**src/rtl/airi5c_uart_tx_pkg.sv**
```systemverilog
// Shared UART field encodings, control-register layout and frame helper functions.
// Used by airi5c_uart_tx (optional break support: AIRI5C_UART_TX_BREAK_EN).
package airi5c_uart_tx_pkg;

  localparam logic [1:0] UART_PARITY_NONE  = 2'b00;
  localparam logic [1:0] UART_PARITY_EVEN  = 2'b01;
  localparam logic [1:0] UART_PARITY_ODD   = 2'b10;

  localparam logic [1:0] UART_STOP_1       = 2'b00;
  localparam logic [1:0] UART_STOP_1_5     = 2'b01;
  localparam logic [1:0] UART_STOP_2       = 2'b10;

  localparam logic       UART_FLOW_CTRL_ON = 1'b1;

  localparam int UART_DATA_WIDTH = 9;
  localparam int UART_CNT_WIDTH  = 25;

  // Same layout the receiver decodes, so one register serves both directions.
  typedef struct packed {
    logic [2:0]  data_bits;
    logic [1:0]  parity;
    logic [1:0]  stop_bits;
    logic        flow_ctrl;
    logic [23:0] baud_reg;
  } uart_ctrl_t;

  function automatic logic [3:0] frame_data_bits(input logic [2:0] data_bits);
    logic [3:0] n;
    if (data_bits > 3'd4) n = 4'd9;
    else                  n = {1'b0, data_bits} + 4'd5;
    return n;
  endfunction

  function automatic logic [24:0] stop_cycles(input logic [1:0]  stop_bits,
                                              input logic [23:0] baud);
    logic [24:0] b;
    logic [24:0] l;
    b = {1'b0, baud};
    case (stop_bits)
      UART_STOP_1_5: l = b + (b >> 1);
      UART_STOP_2:   l = b << 1;
      default:       l = b;
    endcase
    return l;
  endfunction

  function automatic logic parity_bit(input logic [1:0] parity,
                                      input logic [8:0] data,
                                      input logic [3:0] nbits);
    logic [8:0] mask;
    logic       p;
    mask = 9'h1FF >> (4'd9 - nbits);
    p    = ^(data & mask);
    return (parity == UART_PARITY_ODD) ? ~p : p;
  endfunction

endpackage

```
**src/rtl/airi5c_uart_fifo.sv**
```systemverilog
// First-word-fall-through FIFO used as the UART transmit buffer.
// Head word is valid whenever empty is low; clear flushes and wins over push.
module airi5c_uart_fifo #(
  parameter int ADDR_WIDTH = 5,
  parameter int DATA_WIDTH = 9
) (
  input  logic                  clk,
  input  logic                  n_reset,
  input  logic                  clear,
  input  logic                  push,
  input  logic [DATA_WIDTH-1:0] data_in,
  input  logic                  pop,
  output logic [DATA_WIDTH-1:0] data_out,
  output logic [ADDR_WIDTH:0]   size,
  output logic                  empty,
  output logic                  full,
  output logic                  overflow_error
);

  localparam int                  DEPTH      = 2 ** ADDR_WIDTH;
  localparam logic [ADDR_WIDTH:0] FULL_LEVEL = {1'b1, {ADDR_WIDTH{1'b0}}};

  logic [DATA_WIDTH-1:0] r_mem [DEPTH];
  logic [ADDR_WIDTH-1:0] r_wr_ptr;
  logic [ADDR_WIDTH-1:0] r_rd_ptr;
  logic [ADDR_WIDTH:0]   r_size;
  logic                  w_pop;
  logic                  w_push;

  assign empty    = (r_size == '0);
  assign full     = (r_size == FULL_LEVEL);
  assign size     = r_size;
  assign data_out = r_mem[r_rd_ptr];

  // A full FIFO still accepts a push when the same cycle frees a slot.
  assign w_pop          = pop && !empty;
  assign w_push         = push && !clear && (!full || w_pop);
  assign overflow_error = push && full && !w_pop;

  always_ff @(posedge clk) begin
    if (!n_reset || clear) begin
      r_wr_ptr <= '0;
      r_rd_ptr <= '0;
      r_size   <= '0;
    end else begin
      if (w_push) r_wr_ptr <= r_wr_ptr + 1'b1;
      if (w_pop)  r_rd_ptr <= r_rd_ptr + 1'b1;
      case ({w_push, w_pop})
        2'b10:   r_size <= r_size + 1'b1;
        2'b01:   r_size <= r_size - 1'b1;
        default: r_size <= r_size;
      endcase
    end
  end

  always_ff @(posedge clk) begin
    if (w_push) r_mem[r_wr_ptr] <= data_in;
  end

endmodule

```
**src/rtl/airi5c_uart_tx.sv**
```systemverilog
// UART transmitter: FIFO-buffered words serialised as start/data/parity/stop frames.
// Define AIRI5C_UART_TX_BREAK_EN to add the send_break input (line held low in IDLE).
module airi5c_uart_tx
  import airi5c_uart_tx_pkg::*;
#(
  parameter int STACK_ADDR_WIDTH = 5
) (
  input  logic                      clk,
  input  logic                      n_reset,
  input  logic                      clear,
  output logic                      tx,
  input  logic                      cts,
  input  logic [31:0]               ctrl_reg,
  input  logic                      push,
  input  logic [8:0]                data_in,
  output logic [STACK_ADDR_WIDTH:0] size,
  output logic                      empty,
  output logic                      full,
  output logic                      busy,
  output logic                      overflow_error
`ifdef AIRI5C_UART_TX_BREAK_EN
  ,
  input  logic                      send_break
`endif
);

  typedef enum logic [4:0] {
    S_IDLE   = 5'b00001,
    S_START  = 5'b00010,
    S_DATA   = 5'b00100,
    S_PARITY = 5'b01000,
    S_STOP   = 5'b10000
  } state_t;

  uart_ctrl_t  w_ctrl;
  logic [8:0]  w_fifo_data;
  logic        w_empty;
  logic        w_start;
  logic        w_break;
  logic        w_bit_end;

  state_t      r_state;
  logic        r_tx;
  logic        r_busy;
  logic [8:0]  r_shift;
  logic [24:0] r_cnt;
  logic [3:0]  r_bit_idx;
  logic [3:0]  r_nbits;
  logic        r_par_en;
  logic        r_par_bit;
  logic [24:0] r_baud_last;
  logic [24:0] r_stop_last;

  assign w_ctrl = uart_ctrl_t'(ctrl_reg);

`ifdef AIRI5C_UART_TX_BREAK_EN
  assign w_break = send_break;
`else
  assign w_break = 1'b0;
`endif

  assign w_start = (r_state == S_IDLE) && !w_empty && !w_break &&
                   !((w_ctrl.flow_ctrl == UART_FLOW_CTRL_ON) && cts);

  assign w_bit_end = (r_cnt == r_baud_last);

  airi5c_uart_fifo #(
    .ADDR_WIDTH (STACK_ADDR_WIDTH),
    .DATA_WIDTH (UART_DATA_WIDTH)
  ) u_fifo (
    .clk            (clk),
    .n_reset        (n_reset),
    .clear          (clear),
    .push           (push),
    .data_in        (data_in),
    .pop            (w_start),
    .data_out       (w_fifo_data),
    .size           (size),
    .empty          (w_empty),
    .full           (full),
    .overflow_error (overflow_error)
  );

  assign empty = w_empty;
  assign tx    = r_tx;
  assign busy  = r_busy;

  always_ff @(posedge clk) begin
    if (!n_reset) begin
      r_state     <= S_IDLE;
      r_tx        <= 1'b1;
      r_busy      <= 1'b0;
      r_shift     <= '0;
      r_cnt       <= '0;
      r_bit_idx   <= '0;
      r_nbits     <= 4'd8;
      r_par_en    <= 1'b0;
      r_par_bit   <= 1'b0;
      r_baud_last <= '0;
      r_stop_last <= '0;
    end else begin
      case (r_state)
        S_IDLE: begin
          r_cnt     <= '0;
          r_bit_idx <= '0;
          if (w_start) begin
            // Whole frame format is frozen here; later ctrl_reg writes wait a frame.
            r_state     <= S_START;
            r_tx        <= 1'b0;
            r_busy      <= 1'b1;
            r_shift     <= w_fifo_data;
            r_nbits     <= frame_data_bits(w_ctrl.data_bits);
            r_par_en    <= (w_ctrl.parity != UART_PARITY_NONE);
            r_par_bit   <= parity_bit(w_ctrl.parity, w_fifo_data,
                                      frame_data_bits(w_ctrl.data_bits));
            r_baud_last <= {1'b0, w_ctrl.baud_reg} - 25'd1;
            r_stop_last <= stop_cycles(w_ctrl.stop_bits, w_ctrl.baud_reg) - 25'd2;
          end else begin
            r_tx <= !w_break;
          end
        end

        S_START: begin
          if (w_bit_end) begin
            r_cnt   <= '0;
            r_state <= S_DATA;
            r_tx    <= r_shift[0];
          end else begin
            r_cnt <= r_cnt + 25'd1;
          end
        end

        S_DATA: begin
          if (w_bit_end) begin
            r_cnt <= '0;
            if (r_bit_idx == r_nbits - 4'd1) begin
              if (r_par_en) begin
                r_state <= S_PARITY;
                r_tx    <= r_par_bit;
              end else begin
                r_state <= S_STOP;
                r_tx    <= 1'b1;
              end
            end else begin
              r_shift   <= r_shift >> 1;
              r_tx      <= r_shift[1];
              r_bit_idx <= r_bit_idx + 4'd1;
            end
          end else begin
            r_cnt <= r_cnt + 25'd1;
          end
        end

        S_PARITY: begin
          if (w_bit_end) begin
            r_cnt   <= '0;
            r_state <= S_STOP;
            r_tx    <= 1'b1;
          end else begin
            r_cnt <= r_cnt + 25'd1;
          end
        end

        S_STOP: begin
          // One cycle short: the following IDLE cycle is the last stop cycle.
          if (r_cnt == r_stop_last) begin
            r_cnt   <= '0;
            r_state <= S_IDLE;
            r_busy  <= 1'b0;
            r_tx    <= 1'b1;
          end else begin
            r_cnt <= r_cnt + 25'd1;
          end
        end

        default: begin
          r_state <= S_IDLE;
          r_tx    <= 1'b1;
          r_busy  <= 1'b0;
          r_cnt   <= '0;
        end
      endcase
    end
  end

endmodule

```
**config.mk**
```make
export PLATFORM = asap7
export DESIGN_NAME = airi5c_uart_tx
export DESIGN_NICKNAME = d
export VERILOG_FILES = /design/src/rtl/airi5c_uart_tx_pkg.sv /design/src/rtl/airi5c_uart_fifo.sv /design/src/rtl/airi5c_uart_tx.sv
export SDC_FILE = /design/constraint.sdc
export NUM_CORES = 1
export LEC_CHECK = 0
export ABC_CLOCK_PERIOD_IN_PS = 714
export BUFFER_PORTS_ARGS = -buffer_cell BUFx2_ASAP7_75t_R
export CAP_MARGIN = 20
export CORE_MARGIN = 1.5
export CORE_UTILIZATION = 50
export CORNER = BC
export CTS_CLUSTER_SIZE = 28
export DETAILED_ROUTE_END_ITERATION = 12
export PLACE_DENSITY = 0.68
export SLEW_MARGIN = 0
export SYNTH_ARGS = -nofsm -noshare
export SYNTH_HDL_FRONTEND = slang
export SYNTH_HIERARCHICAL = 1
export SYNTH_MINIMUM_KEEP_SIZE = 0
export SYNTH_SLANG_ARGS = --single-unit
```
**constraint.sdc**
```tcl
# times in ps, capacitances in fF
create_clock -name clk -period 714 [get_ports clk]
set_input_delay 0 -clock clk [delete_from_list [all_inputs] [get_ports clk]]
set_output_delay 0 -clock clk [all_outputs]
set_load 1 [all_outputs]
```
; Word level (Yosys, flattened, before mapping)
; Memory sizes are Yosys's and may differ from the RTL's. A register that Yosys moved wholly into a read port is not among the register bits.
; Cells that the tools add are included.
[classes]
n_reduce_logical = 28
mux = 43
n_shift = 1
n_lt_le_gt_ge = 1
n_bitwise = 3
n_addsub = 12
eq_ne = 21
[ops]
columns = operator, n
row1 = 2-to-1 mux 25 bit, 5
row2 = one-hot mux 25 bit (2 select lines), 2
row3 = equality test 25 bit, 2
row4 = 2-to-1 mux 5 bit, 9
row5 = 2-to-1 mux 9 bit, 3
row6 = adder 24 x 23 -> 25 bit, 1
row7 = adder 25 x 1 -> 25 bit (second input constant), 1
row8 = one-hot mux 5 bit (5 select lines), 1
row9 = subtractor 24 x 1 -> 25 bit (second input constant), 1
row10 = subtractor 25 x 2 -> 25 bit (second input constant), 1
row11 = 2-to-1 mux 4 bit, 6
row12 = one-hot mux 9 bit (2 select lines), 1
row13 = 2-to-1 mux 1 bit, 12
row14 = inequality test 2 bit (second input constant), 6
row15 = one-hot mux 6 bit (2 select lines), 1
row16 = adder 5 x 1 -> 5 bit (second input constant), 2
row17 = AND 9 bit, 1
row18 = parity 9 bit, 1
row19 = >> shifter 9 x 4 -> 9 bit (first input constant), 1
row20 = logical AND 1 bit, 8
row21 = one-hot mux 4 bit (2 select lines), 1
row22 = AND reduction 4 bit, 2
row23 = adder 6 x 1 -> 6 bit (second input constant), 1
row24 = equality test 2 bit (second input constant), 3
row25 = other kinds (26), 37
[totals]
memories = 1
mem_bits_rw = 288
regBits = 117
out_inout_bits = 11
[mem_list]
columns = name, words, word_bits, read_ports, rd_ports_with_merged_regs, wr, line
row1 = u_fifo.r_mem, 32, 9, 1, 1, 1, airi5c_uart_fifo.sv:23  ; logic [DATA_WIDTH-1:0] r_mem [DEPTH];

; Longest topological paths before layout
; Gate-level depths: netlist of run 1.
[depth]
ltp_word = 13
depth_mapped = 18
depth_no_buf = 14

; Hierarchy
; The synthesis of run 1 kept the hierarchy.
[by_module_without_submodules]
columns = module, cells_each, instances, area_per_inst_um2
row1 = airi5c_uart_fifo, 1719, 1, 213.203
row2 = airi5c_uart_tx, 1048, 1, 127.998

; Worst setup path after synthesis of run 1
; OpenSTA, ideal clock, no wires.
[synth_path]
path_kind = reg-to-reg
startpoint = register u_fifo.r_size[1] (netlist: u_fifo/size[1])
endpoint = register u_fifo.r_size[4] (netlist: u_fifo/size[4])
arrival_ps = 417.9
setup_time_ps = 15.0
n_path_buf = 4
stages_incl_launch_ff = 19
setup_slack_ps = 281.1
path_cell_list = DFFHQNx1 -> AND5x2 -> AND2x2 -> AO21x1 -> OR2x2 -> BUFx2 -> INVx1 -> BUFx2 -> BUFx2 -> INVx1 -> AO221x1 -> BUFx2 -> INVx2 -> FAx1 -> INVx1 -> OR4x1 -> AO22x1 -> XNOR2x2 -> AND2x2
[synth_between]
elab_chain_len = 9
elab_cells_between_ends = 15
[synth_lines]
columns = item, line
row1 = "start, declared", airi5c_uart_fifo.sv:26  ; logic [ADDR_WIDTH:0] r_size;
row2 = "start signal, assigned", airi5c_uart_fifo.sv:49  ; 2'b10: r_size <= r_size + 1'b1;
row3 = "start signal, assigned", airi5c_uart_fifo.sv:50  ; 2'b01: r_size <= r_size - 1'b1;
row4 = "start signal, assigned", airi5c_uart_fifo.sv:51  ; default: r_size <= r_size;
row5 = logical NOT 6 bit *, airi5c_uart_fifo.sv:30  ; assign empty = (r_size == '0);
row6 = via empty, airi5c_uart_tx.sv:17  ; output logic empty,
row7 = logical NOT 1 bit *, airi5c_uart_tx.sv:62  ; assign w_start = (r_state == S_IDLE) && !w_empty && !w_break &&
row8 = logical AND 1 bit * (2 in series), airi5c_uart_tx.sv:62
row9 = via w_start, airi5c_uart_tx.sv:38  ; logic w_start;
row10 = logical AND 1 bit *, airi5c_uart_fifo.sv:36  ; assign w_pop = pop && !empty;
row11 = logical OR 1 bit, airi5c_uart_fifo.sv:37  ; assign w_push = push && !clear && (!full || w_pop);
row12 = logical AND 1 bit, airi5c_uart_fifo.sv:37
row13 = equality test 2 x 1 -> 1 bit / equality test 2 bit (equally long branches), airi5c_uart_fifo.sv:48  ; case ({w_push, w_pop})
row14 = one-hot mux 6 bit (2 select lines) / nonzero test 2 bit (equally long branches), --
; The timed path passes the listed nets; every way through them passes the cells marked *.
; A chain may end at the register's enable or synchronous reset.

==> results.sh, run 1 <==
export IMPL_status="finished with violations"
export IMPL_violations="max-slew violations"
export IMPL_cts_buffers=21
export IMPL_drc=0
export IMPL_grt_pass1_wl_mm=11.2
export IMPL_crit_type="register to register"
export IMPL_initial_core_util_pct=50.5
export IMPL_final_common_cell="DFFHQNx1"
export IMPL_vdd_drop_max_uv=3130
export IMPL_synthArstFlopShare_pct=0
export IMPL_drt_iter0_drc=719
export IMPL_hold_class="primary input to register"
export IMPL_cts_root_buf="BUFx8"
export IMPL_rsz0062_at_grt="no"
export IMPL_min_path_cells=4
export IMPL_cp_num_buf_inv=2
export IMPL_crit_top_cell="OA211x2"
export IMPL_postCtsSetupRepairBufs=0
export IMPL_crit_path_end_kind="register"
export IMPL_tightest_slew_ps=347
export IMPL_dieArea_sq_um=848
export IMPL_grt_pass1_vias=21400
export IMPL_fin_crit_ps=537
export IMPL_fin_setup_tns_ps=0
export IMPL_totalWireLength_mm=7.21
export IMPL_pwr_density_cell_mw_per_mm2=5810
export IMPL_htreeDepth=1
export IMPL_ys_seq_area_share_pct=35.0
export IMPL_clkSinkCount=410
export IMPL_clk_path_buf_depth=3
export IMPL_port_buffers=56
export IMPL_antenna_cells=0
export IMPL_grt_max_degree=135
export IMPL_critPathRequiredTime_ps=775
export IMPL_layout_common_cells="DFFHQNx1 (409), AO21x1 (335), NAND2x1 (288)"
export IMPL_chipHeight_um=29.1
export IMPL_syn_num_nets=2814
export IMPL_rr_worst_depth=12
export IMPL_wl_per_cell_um=2.38
export IMPL_r2r_end="r_par_bit"
export IMPL_crit_chain="BUFx24 > OA211x2 > OR3x1 > OA21x2 > AO21x1 > OA21x2 > OA211x2 > INVx1 > OA211x2 > XNOR2x2 > XNOR2x2 > OA211x2"
export IMPL_post_route_period_util_pct=75.2
export IMPL_seq_area_sq_um=120
export IMPL_syn_inst=2767
export IMPL_critPathLaunchType="register"
export IMPL_power_leakage_nw=239
export IMPL_first_pass_iters=4
export IMPL_row_count=96
export IMPL_hold_buffers=150
export IMPL_critical_path_top_delay_family="compound AO/OA/AOI/OAI gates"
export IMPL_cp_arrival_ps=598
export IMPL_multi_input_area_sq_um=195
export IMPL_slew_viol_final=55
export IMPL_cts_tree="done"
export IMPL_syn_area_sq_um=341
export IMPL_skew_ps=8.81
export IMPL_min_from="data_in[1]"
export IMPL_synth_flop_cell="DFFHQNx1"
export IMPL_clock_latency_ps=73
export IMPL_crit_fanout=134
export IMPL_yosysWarningCount=33
export IMPL_crit_slowest_cell="DFFHQNx3"
export IMPL_die_width_um=29.1
export IMPL_overflow=0
export IMPL_fin_util_pct=52.4
export IMPL_post_cts_resized=0
export IMPL_dp_hpwl_mm=4.64
export IMPL_grt_use_total_pct=9.81
export IMPL_clk_pin_slew_ps=17
export IMPL_via_per_inst=7.95
export IMPL_reg2reg_slack_ps=177
export IMPL_core_sq_um=676
export IMPL_syn_avg_cell_area_sq_um=0.123
export IMPL_ys_ff_latch=410
export IMPL_yosysUniqueCellTypes=46
export IMPL_final_antenna_net_count=0
export IMPL_drv_cap=0
export IMPL_num_nets_final=2822
export IMPL_max_stage_delay_ps=99
export IMPL_hold_viol=0
export IMPL_synthToLayoutAreaGrowth_pct=3.85
export IMPL_gp_congestion=0.570
export IMPL_fmax_mhz=1860
export IMPL_io_pins=57
export IMPL_slew_headroom_pct=-8.38
export IMPL_holdPathEnd="u_fifo/r_mem[19][1]"
export IMPL_nFillCells=3417
export IMPL_num_vias=24100
export IMPL_setup_viol=0
export IMPL_drive_gt1_share_pct=29.9
## layer usage
layer / GRT usage, % / wire (um)
M4: 1.77 / 649
M3: 20.5 / 3590
M6: 0 / 0
M5: 1.07 / 113
M2: 24.1 / 2850
M7: 0 / 0
## worst min-delay path, stage by stage
cell,delay [ps]
BUFx2,10
BUFx2,12
BUFx2,36
AO21x1,27
## Yosys cell counts, types with 2 or more instances
master	instances	share of area [%]
AND4x1	25	0.75
AND5x1	8	0.27
OA211x2	193	6.6
NAND2x1	288	7.4
NOR2x1	236	6.1
OAI21x1	37	1.3
AO21x1	335	8.6
AOI22x1	6	0.26
AND3x1	137	3.5
NAND3x1	11	0.52
INVx1	212	2.7
AOI221x1	7	0.42
OR5x1	15	0.51
OA21x2	124	3.7
OA22x2	4	0.17
OR3x1	120	3.1
AO32x1	5	0.17
OA31x2	5	0.32
OAI22x1	2	0.085
AND2x2	71	1.8
AO22x1	15	0.58
OR4x1	30	0.90
AO221x1	11	0.47
AND2x4	5	0.21
DFFHQNx1	410	35
BUFx3	12	0.31
XOR2x2	65	3.1
AOI21x1	24	0.82
OR2x2	43	1.1
XNOR2x2	60	2.8
INVx2	2	0.034
BUFx6f	8	0.34
BUFx2	209	4.5
OR3x2	3	0.090
AOI211x1	15	0.77
NOR3x1	4	0.19
## sequential cells by signal, indices dropped and copies added, names as in the netlist, 6 cells and up, named ones only
register      flops
r_baud_last      25
r_stop_last      25
r_cnt            25
u_fifo/r_mem    288
u_fifo/size       6
r_shift           9
## where the power goes
| group | internal (mW) | switching [mW] |
|---|---|---|
| Clock | 0.281 | 0.297 |
| Sequential | 0.950 | 0.0445 |
| Combinational | 0.262 | 0.224 |
| Total | 1.49 | 0.566 |
## worst max path at each step
stage | start | endpoint | slack (ps) | depth (start not counted)
after floorplan | u_fifo/size[1] | u_fifo/size[4] | 281 | 18
after global placement | ctrl_reg[26] | r_stop_last[24] | 235 | 12
after detailed placement | ctrl_reg[26] | r_stop_last[24] | 227 | 12
after CTS | register | r_par_bit | 249 | 12
after global routing | register | r_par_bit | 194 | 12
final | register | r_par_bit | 177 | 12
## stage by stage
stage          total power, mW  std cells  instance area [sq um]  hold WS [ps]  setup WS [ps]
4_1_cts                   2.06       3029                    354         0.389            249
3_3_place_gp              1.48       2843                    336          37.1            235
3_5_place_dp              1.49       2843                    336          37.2            227
5_1_grt                   2.11       3029                    354          1.01            194
2_1_floorplan             1.44       2767                    341          11.3            281
6_report                  2.06       3029                    354          2.49            177
## cell families after synthesis
| logic type | share of synthesized area (%) |
|---|---|
| simple gates | 26.6 |
| compound gates | 24.5 |
| buf+inv | 7.94 |
| flops | 35.0 |
| xor+xnor | 5.88 |
| fa+ha+maj | 0.0598 |
## area by class of cell
cell class,count,share of cell area [%]
Inverter,214,2.65
Clock inverter,3,0.0823
Timing Repair Buffer,215,4.56
Clock buffer,33,2.07
Multi-Input combinational cell,1913,54.9
Sequential cell,410,33.7
Tap cell,241,1.98
Note: power is estimated with default switching activity, not from simulation.
==> run 2: changes to the inputs <==
ABC_CLOCK_PERIOD_IN_PS = 495   (was 714)
clock period = 495 ps   (was 714 ps; I/O delays follow)
==> run 2 against run 1 <==
Against the previous run: the run now ends clean; sequential share of layout area down 0.32 points; wire length up 0.44%; design area up 0.95%; sequential power up 44%; die area unchanged; fmax up 30%; hold slack better by 0.55 ps; cell count up 0.66%; clock skew up 1.7 ps; power up 51%; clock-buffer cell count up 2.
==> results.sh, run 2 (synthesis results as in run 1) <==
export IMPL_dieArea_sq_um=848
export IMPL_fin_setup_tns_ps=0
export IMPL_cts_root_buf="BUFx8"
export IMPL_grt_use_total_pct=9.81
export IMPL_antenna_cells=0
export IMPL_wl_m4_um=673
export IMPL_power_mw=3.10
export IMPL_crit_type="register to register"
export IMPL_dp_cells=2857
export IMPL_port_buffers=56
export IMPL_slew_viol_final=0
export IMPL_wl_m3_mm=3.52
export IMPL_cts_buffers=22
export IMPL_fmax_mhz=2430
export IMPL_vdd_drop_max_uv=4560
export IMPL_post_route_period_util_pct=83.2
export IMPL_row_count=96
export IMPL_crit_fanout=7
export IMPL_wl_per_cell_um=2.37
export IMPL_post_cts_resized=0
export IMPL_critPathRequiredTime_ps=556
export IMPL_largest_register_ff_count=288
export IMPL_gp_congestion=0.583
export IMPL_num_nets_final=2840
export IMPL_post_dp_cell_area_sq_um=337
export IMPL_pwr_density_cell_mw_per_mm2=8670
export IMPL_hold_ws_ps=3.03
export IMPL_grt_pass1_vias=21300
export IMPL_via_per_inst=7.99
export IMPL_totalWireLength_mm=7.24
export IMPL_overflow=0
export IMPL_drv_cap=0
export IMPL_final_antenna_net_count=0
export IMPL_num_vias=24400
export IMPL_clkSinkCount=410
export IMPL_final_common_cell="DFFHQNx1"
export IMPL_tightest_slew_ps=231
export IMPL_cp_arrival_ps=473
export IMPL_drc=0
export IMPL_largest_register="u_fifo/r_mem"
export IMPL_rsz0062_at_grt="no"
export IMPL_grt_pass1_wl_mm=11.2
export IMPL_clk_pin_slew_ps=16
export IMPL_fin_area_sq_um=358
export IMPL_skew_ps=10.5
export IMPL_drive_gt1_share_pct=30.4
export IMPL_cts_tree="done"
export IMPL_dp_hpwl_mm=4.64
export IMPL_drt_iter0_drc=689
export IMPL_first_pass_iters=5
export IMPL_hold_class="primary input to register"
export IMPL_power_leakage_nw=242
export IMPL_io_pins=57
export IMPL_rr_worst_depth=11
export IMPL_min_path_cells=6
export IMPL_fin_crit_ps=412
export IMPL_reg2reg_slack_ps=83
export IMPL_slew_headroom_pct=27.7
export IMPL_htreeDepth=1
export IMPL_chipHeight_um=29.1
export IMPL_drt_m2_wl_mm=2.93
export IMPL_setup_viol=0
export IMPL_layout_common_cells="DFFHQNx1 (409), AO21x1 (335), NAND2x1 (288)"
export IMPL_core_sq_um=676
export IMPL_postCtsSetupRepairBufs=0
export IMPL_crit_path_end_kind="register"
export IMPL_min_from="ctrl_reg[13]"
export IMPL_grt_max_degree=77
export IMPL_critPathLaunchType="register"
export IMPL_clock_latency_ps=75
export IMPL_status="finished, final reports clean"
export IMPL_initial_core_util_pct=50.5
export IMPL_stdcell_count=3049
export IMPL_rr_startpoint="r_cnt[0]"
export IMPL_die_width_um=29.1
export IMPL_synthToLayoutAreaGrowth_pct=4.84
export IMPL_clk_path_buf_depth=3
export IMPL_hold_viol=0
export IMPL_critPathLaunch="r_cnt[0]"
[run 2: changes by cell type in the layout (fill, tap and decap cells not counted)]
| cell | delta |
|---|---|
| BUFx3 | +10 |
| BUFx6f | +5 |
| BUFx12 | +2 |
| BUFx16f | +2 |
| INVx3 | -2 |
| INVx5 | +2 |
| BUFx24 | +1 |
| BUFx4f | -1 |
| CKINVDCx8 | +1 |
| INVx6 | +1 |
| INVx8 | -1 |
[run 2: through the flow]
| step | utilization, % | worst slack (ps) |
|---|---|---|
| 6_report | 52.9 | 83.3 |
| 5_1_grt | 52.9 | 75.2 |
| 4_1_cts | 52.9 | 86.3 |
| 3_5_place_dp | 49.8 | 83.8 |
| 3_3_place_gp | 49.8 | 88.2 |
| 2_1_floorplan | - | 62.1 |
[run 2: cell type report]
cell class / count / area [sq um]
tap: 241 / 7.03
inverter: 214 / 9.39
clock buffer: 35 / 9.00
timing repair buffer: 232 / 17.5
clock inverter: 4 / 0.642
sequential: 410 / 120
fill: 3395 / 318
multi-input combinational: 1913 / 195
[run 2: worst max-delay path: stages (launching register included)]
cell      delay (ps)
DFFHQNx1          56
OR5x1             48
OR5x1             48
OR4x1             38
OR3x1             30
OR3x1             30
OR3x1             31
OR3x1             30
OR2x2             23
OR3x1             25
XOR2x2            25
AND2x2            14
[run 2: timing repair]
item / 4_1_cts / 5_1_grt
hold buffers: 153 / 0
endpoints found under the setup margin: 0 / 0
hold endpoints to repair: 354 / 0
[run 2: worst paths after layout]
kind | end
setup / recovery | r_cnt[24]
hold / removal | r_stop_last[14]
hold reg to reg | r_baud_last[2]
setup reg to reg | r_cnt[24]
[run 2: metal layers]
layer / vias to the layer above / share of wire (%) / track usage (%)
M7: - / 0 / 0
M6: 0 / 0 / 0
M5: 0 / 1.6 / 1.08
M4: 106 / 9.3 / 1.50
M3: 1333 / 49 / 20.0
M2: 13500 / 41 / 24.9
M1: 9459 / - / -
[run 2: power breakdown]
| group | total, mW | internal [mW] | switching [mW] | leakage, nW |
|---|---|---|---|---|
| Clock | 0.962 | 0.513 | 0.449 | 9.23 |
| Sequential | 1.43 | 1.37 | 0.0644 | 57.4 |
| Combinational | 0.704 | 0.381 | 0.323 | 176 |
| Total | 3.10 | 2.26 | 0.836 | 242 |
==> run 3: changes to the inputs <==
ABC_CLOCK_PERIOD_IN_PS = 360   (was 495)
PLACE_DENSITY = 0.71   (was 0.68)
clock period = 360 ps   (was 495 ps; I/O delays follow)
==> run 3 against run 2 <==
Against the previous run: first-iteration DRC count decreased by 7.0%; clock skew decreased by 0.81 ps; sequential share of layout area decreased by 0.64 points; global-route usage increased by 0.12 points; critical path depth increased by 1; sequential power increased by 38%; highest routed layer unchanged.
==> results.sh, run 3 (synthesis results as in run 1) <==
export IMPL_multi_input_area_sq_um=195
export IMPL_port_buffers=56
export IMPL_synthToLayoutAreaGrowth_pct=6.88
export IMPL_initial_core_util_pct=50.5
export IMPL_final_antenna_net_count=0
export IMPL_post_route_period_util_pct=99.6
export IMPL_largest_register="u_fifo/r_mem"
export IMPL_core_sq_um=676
export IMPL_clk_pin_slew_ps=17
export IMPL_row_count=96
export IMPL_fin_area_sq_um=365
export IMPL_tightest_slew_ps=174
export IMPL_dp_hpwl_mm=4.79
export IMPL_crit_fanout=38
export IMPL_status="finished, final reports clean"
export IMPL_overflow=0
export IMPL_nFillCells=3490
export IMPL_hold_viol=0
export IMPL_grt_pass1_vias=21700
export IMPL_drt_m2_wl_mm=2.87
export IMPL_drt_iter0_drc=641
export IMPL_via_per_inst=7.87
export IMPL_cts_tree="done"
export IMPL_grt_max_degree=69
export IMPL_skew_ps=9.67
export IMPL_power_mw=4.21
export IMPL_drc=0
export IMPL_crit_type="register to register"
export IMPL_crit_path_end_kind="register"
export IMPL_dp_cells=2922
export IMPL_fmax_mhz=2790
export IMPL_drv_cap=0
export IMPL_gp_congestion=0.587
export IMPL_critPathLaunchType="register"
export IMPL_clk_path_buf_depth=3
export IMPL_chipHeight_um=29.1
export IMPL_critPathRequiredTime_ps=422
export IMPL_clock_latency_ps=74
export IMPL_pwr_density_cell_mw_per_mm2=11500
export IMPL_htreeDepth=1
export IMPL_grt_use_total_pct=9.93
export IMPL_fin_setup_tns_ps=0
export IMPL_wl_m4_um=754
export IMPL_reg2reg_slack_ps=1
export IMPL_wl_per_cell_um=2.36
export IMPL_power_leakage_nw=255
export IMPL_hold_ws_ps=2.49
export IMPL_fin_crit_ps=359
export IMPL_num_nets_final=2906
export IMPL_antenna_cells=0
export IMPL_first_pass_iters=4
export IMPL_cp_arrival_ps=420
export IMPL_largest_register_ff_count=288
export IMPL_cts_buffers=21
export IMPL_place_ws_ps=0.344
export IMPL_vdd_drop_max_uv=7610
export IMPL_cts_root_buf="BUFx8"
export IMPL_stdcell_count=3114
export IMPL_hold_class="primary input to register"
export IMPL_io_pins=57
export IMPL_seq_area_sq_um=120
export IMPL_layout_common_cells="DFFHQNx1 (409), AO21x1 (334), NAND2x1 (288)"
export IMPL_dieArea_sq_um=848
export IMPL_slew_viol_final=0
export IMPL_final_common_cell="DFFHQNx1"
export IMPL_grt_pass1_wl_mm=11.3
export IMPL_post_dp_cell_area_sq_um=343
export IMPL_num_vias=24500
export IMPL_wl_m3_mm=3.57
export IMPL_setup_viol=0
export IMPL_clkSinkCount=410
export IMPL_drive_gt1_share_pct=32.2
export IMPL_totalWireLength_mm=7.34
export IMPL_fin_ws_ps=1.44
export IMPL_die_width_um=29.1
export IMPL_fin_util_pct=53.9
export IMPL_slew_headroom_pct=45.7
## run 3: metal layers
metal	GRT usage [%]	part of all wire (%)	vias up
M6	0	0	0
M7	0	0	-
M5	1.28	1.9	0
M4	1.59	10	101
M1	-	-	9591
M2	24.9	39	13500
M3	20.3	49	1353
## run 3: where the power goes
part,leakage [nW],total (mW),switching [mW],internal [mW]
registers,57.4,1.97,0.0876,1.88
logic,189,0.975,0.448,0.526
clock network,8.50,1.26,0.620,0.640
total,255,4.21,1.16,3.05
## run 3: critical path, stage by stage, from the launching register on
cell,delay [ps]
DFFHQNx3,56
BUFx4,40
OA211x2,39
OR3x1,21
AND3x1,13
OR3x1,20
OA21x2,15
XNOR2x2,21
XNOR2x2,24
XNOR2x2,20
XNOR2x2,25
XNOR2x2,20
OA211x2,18
## run 3: final timing paths
kind | cells after the start | to | from
worst max-delay path | 12 | r_par_bit | register
worst min-delay path | 6 | r_baud_last[23] | ctrl_reg[23]
worst max register to register | 12 | r_par_bit | register
worst min register to register | 1 | r_baud_last[6] | r_baud_last[6]
## run 3: layout make-up
cell class,instances,area share [%]
clock buffer,28,2.18
clock inverter,9,0.276
inverter,214,2.62
multi-input combinational,1913,53.4
sequential,410,32.8
tap,241,1.93
timing repair buffer,299,6.84
## run 3: timing repair
action                                  CTS  global route
resized for setup                         0            17
endpoints found under the hold margin   356             0
endpoints found under the setup margin    0             2
hold buffers                            141             0
setup buffers                             0             9
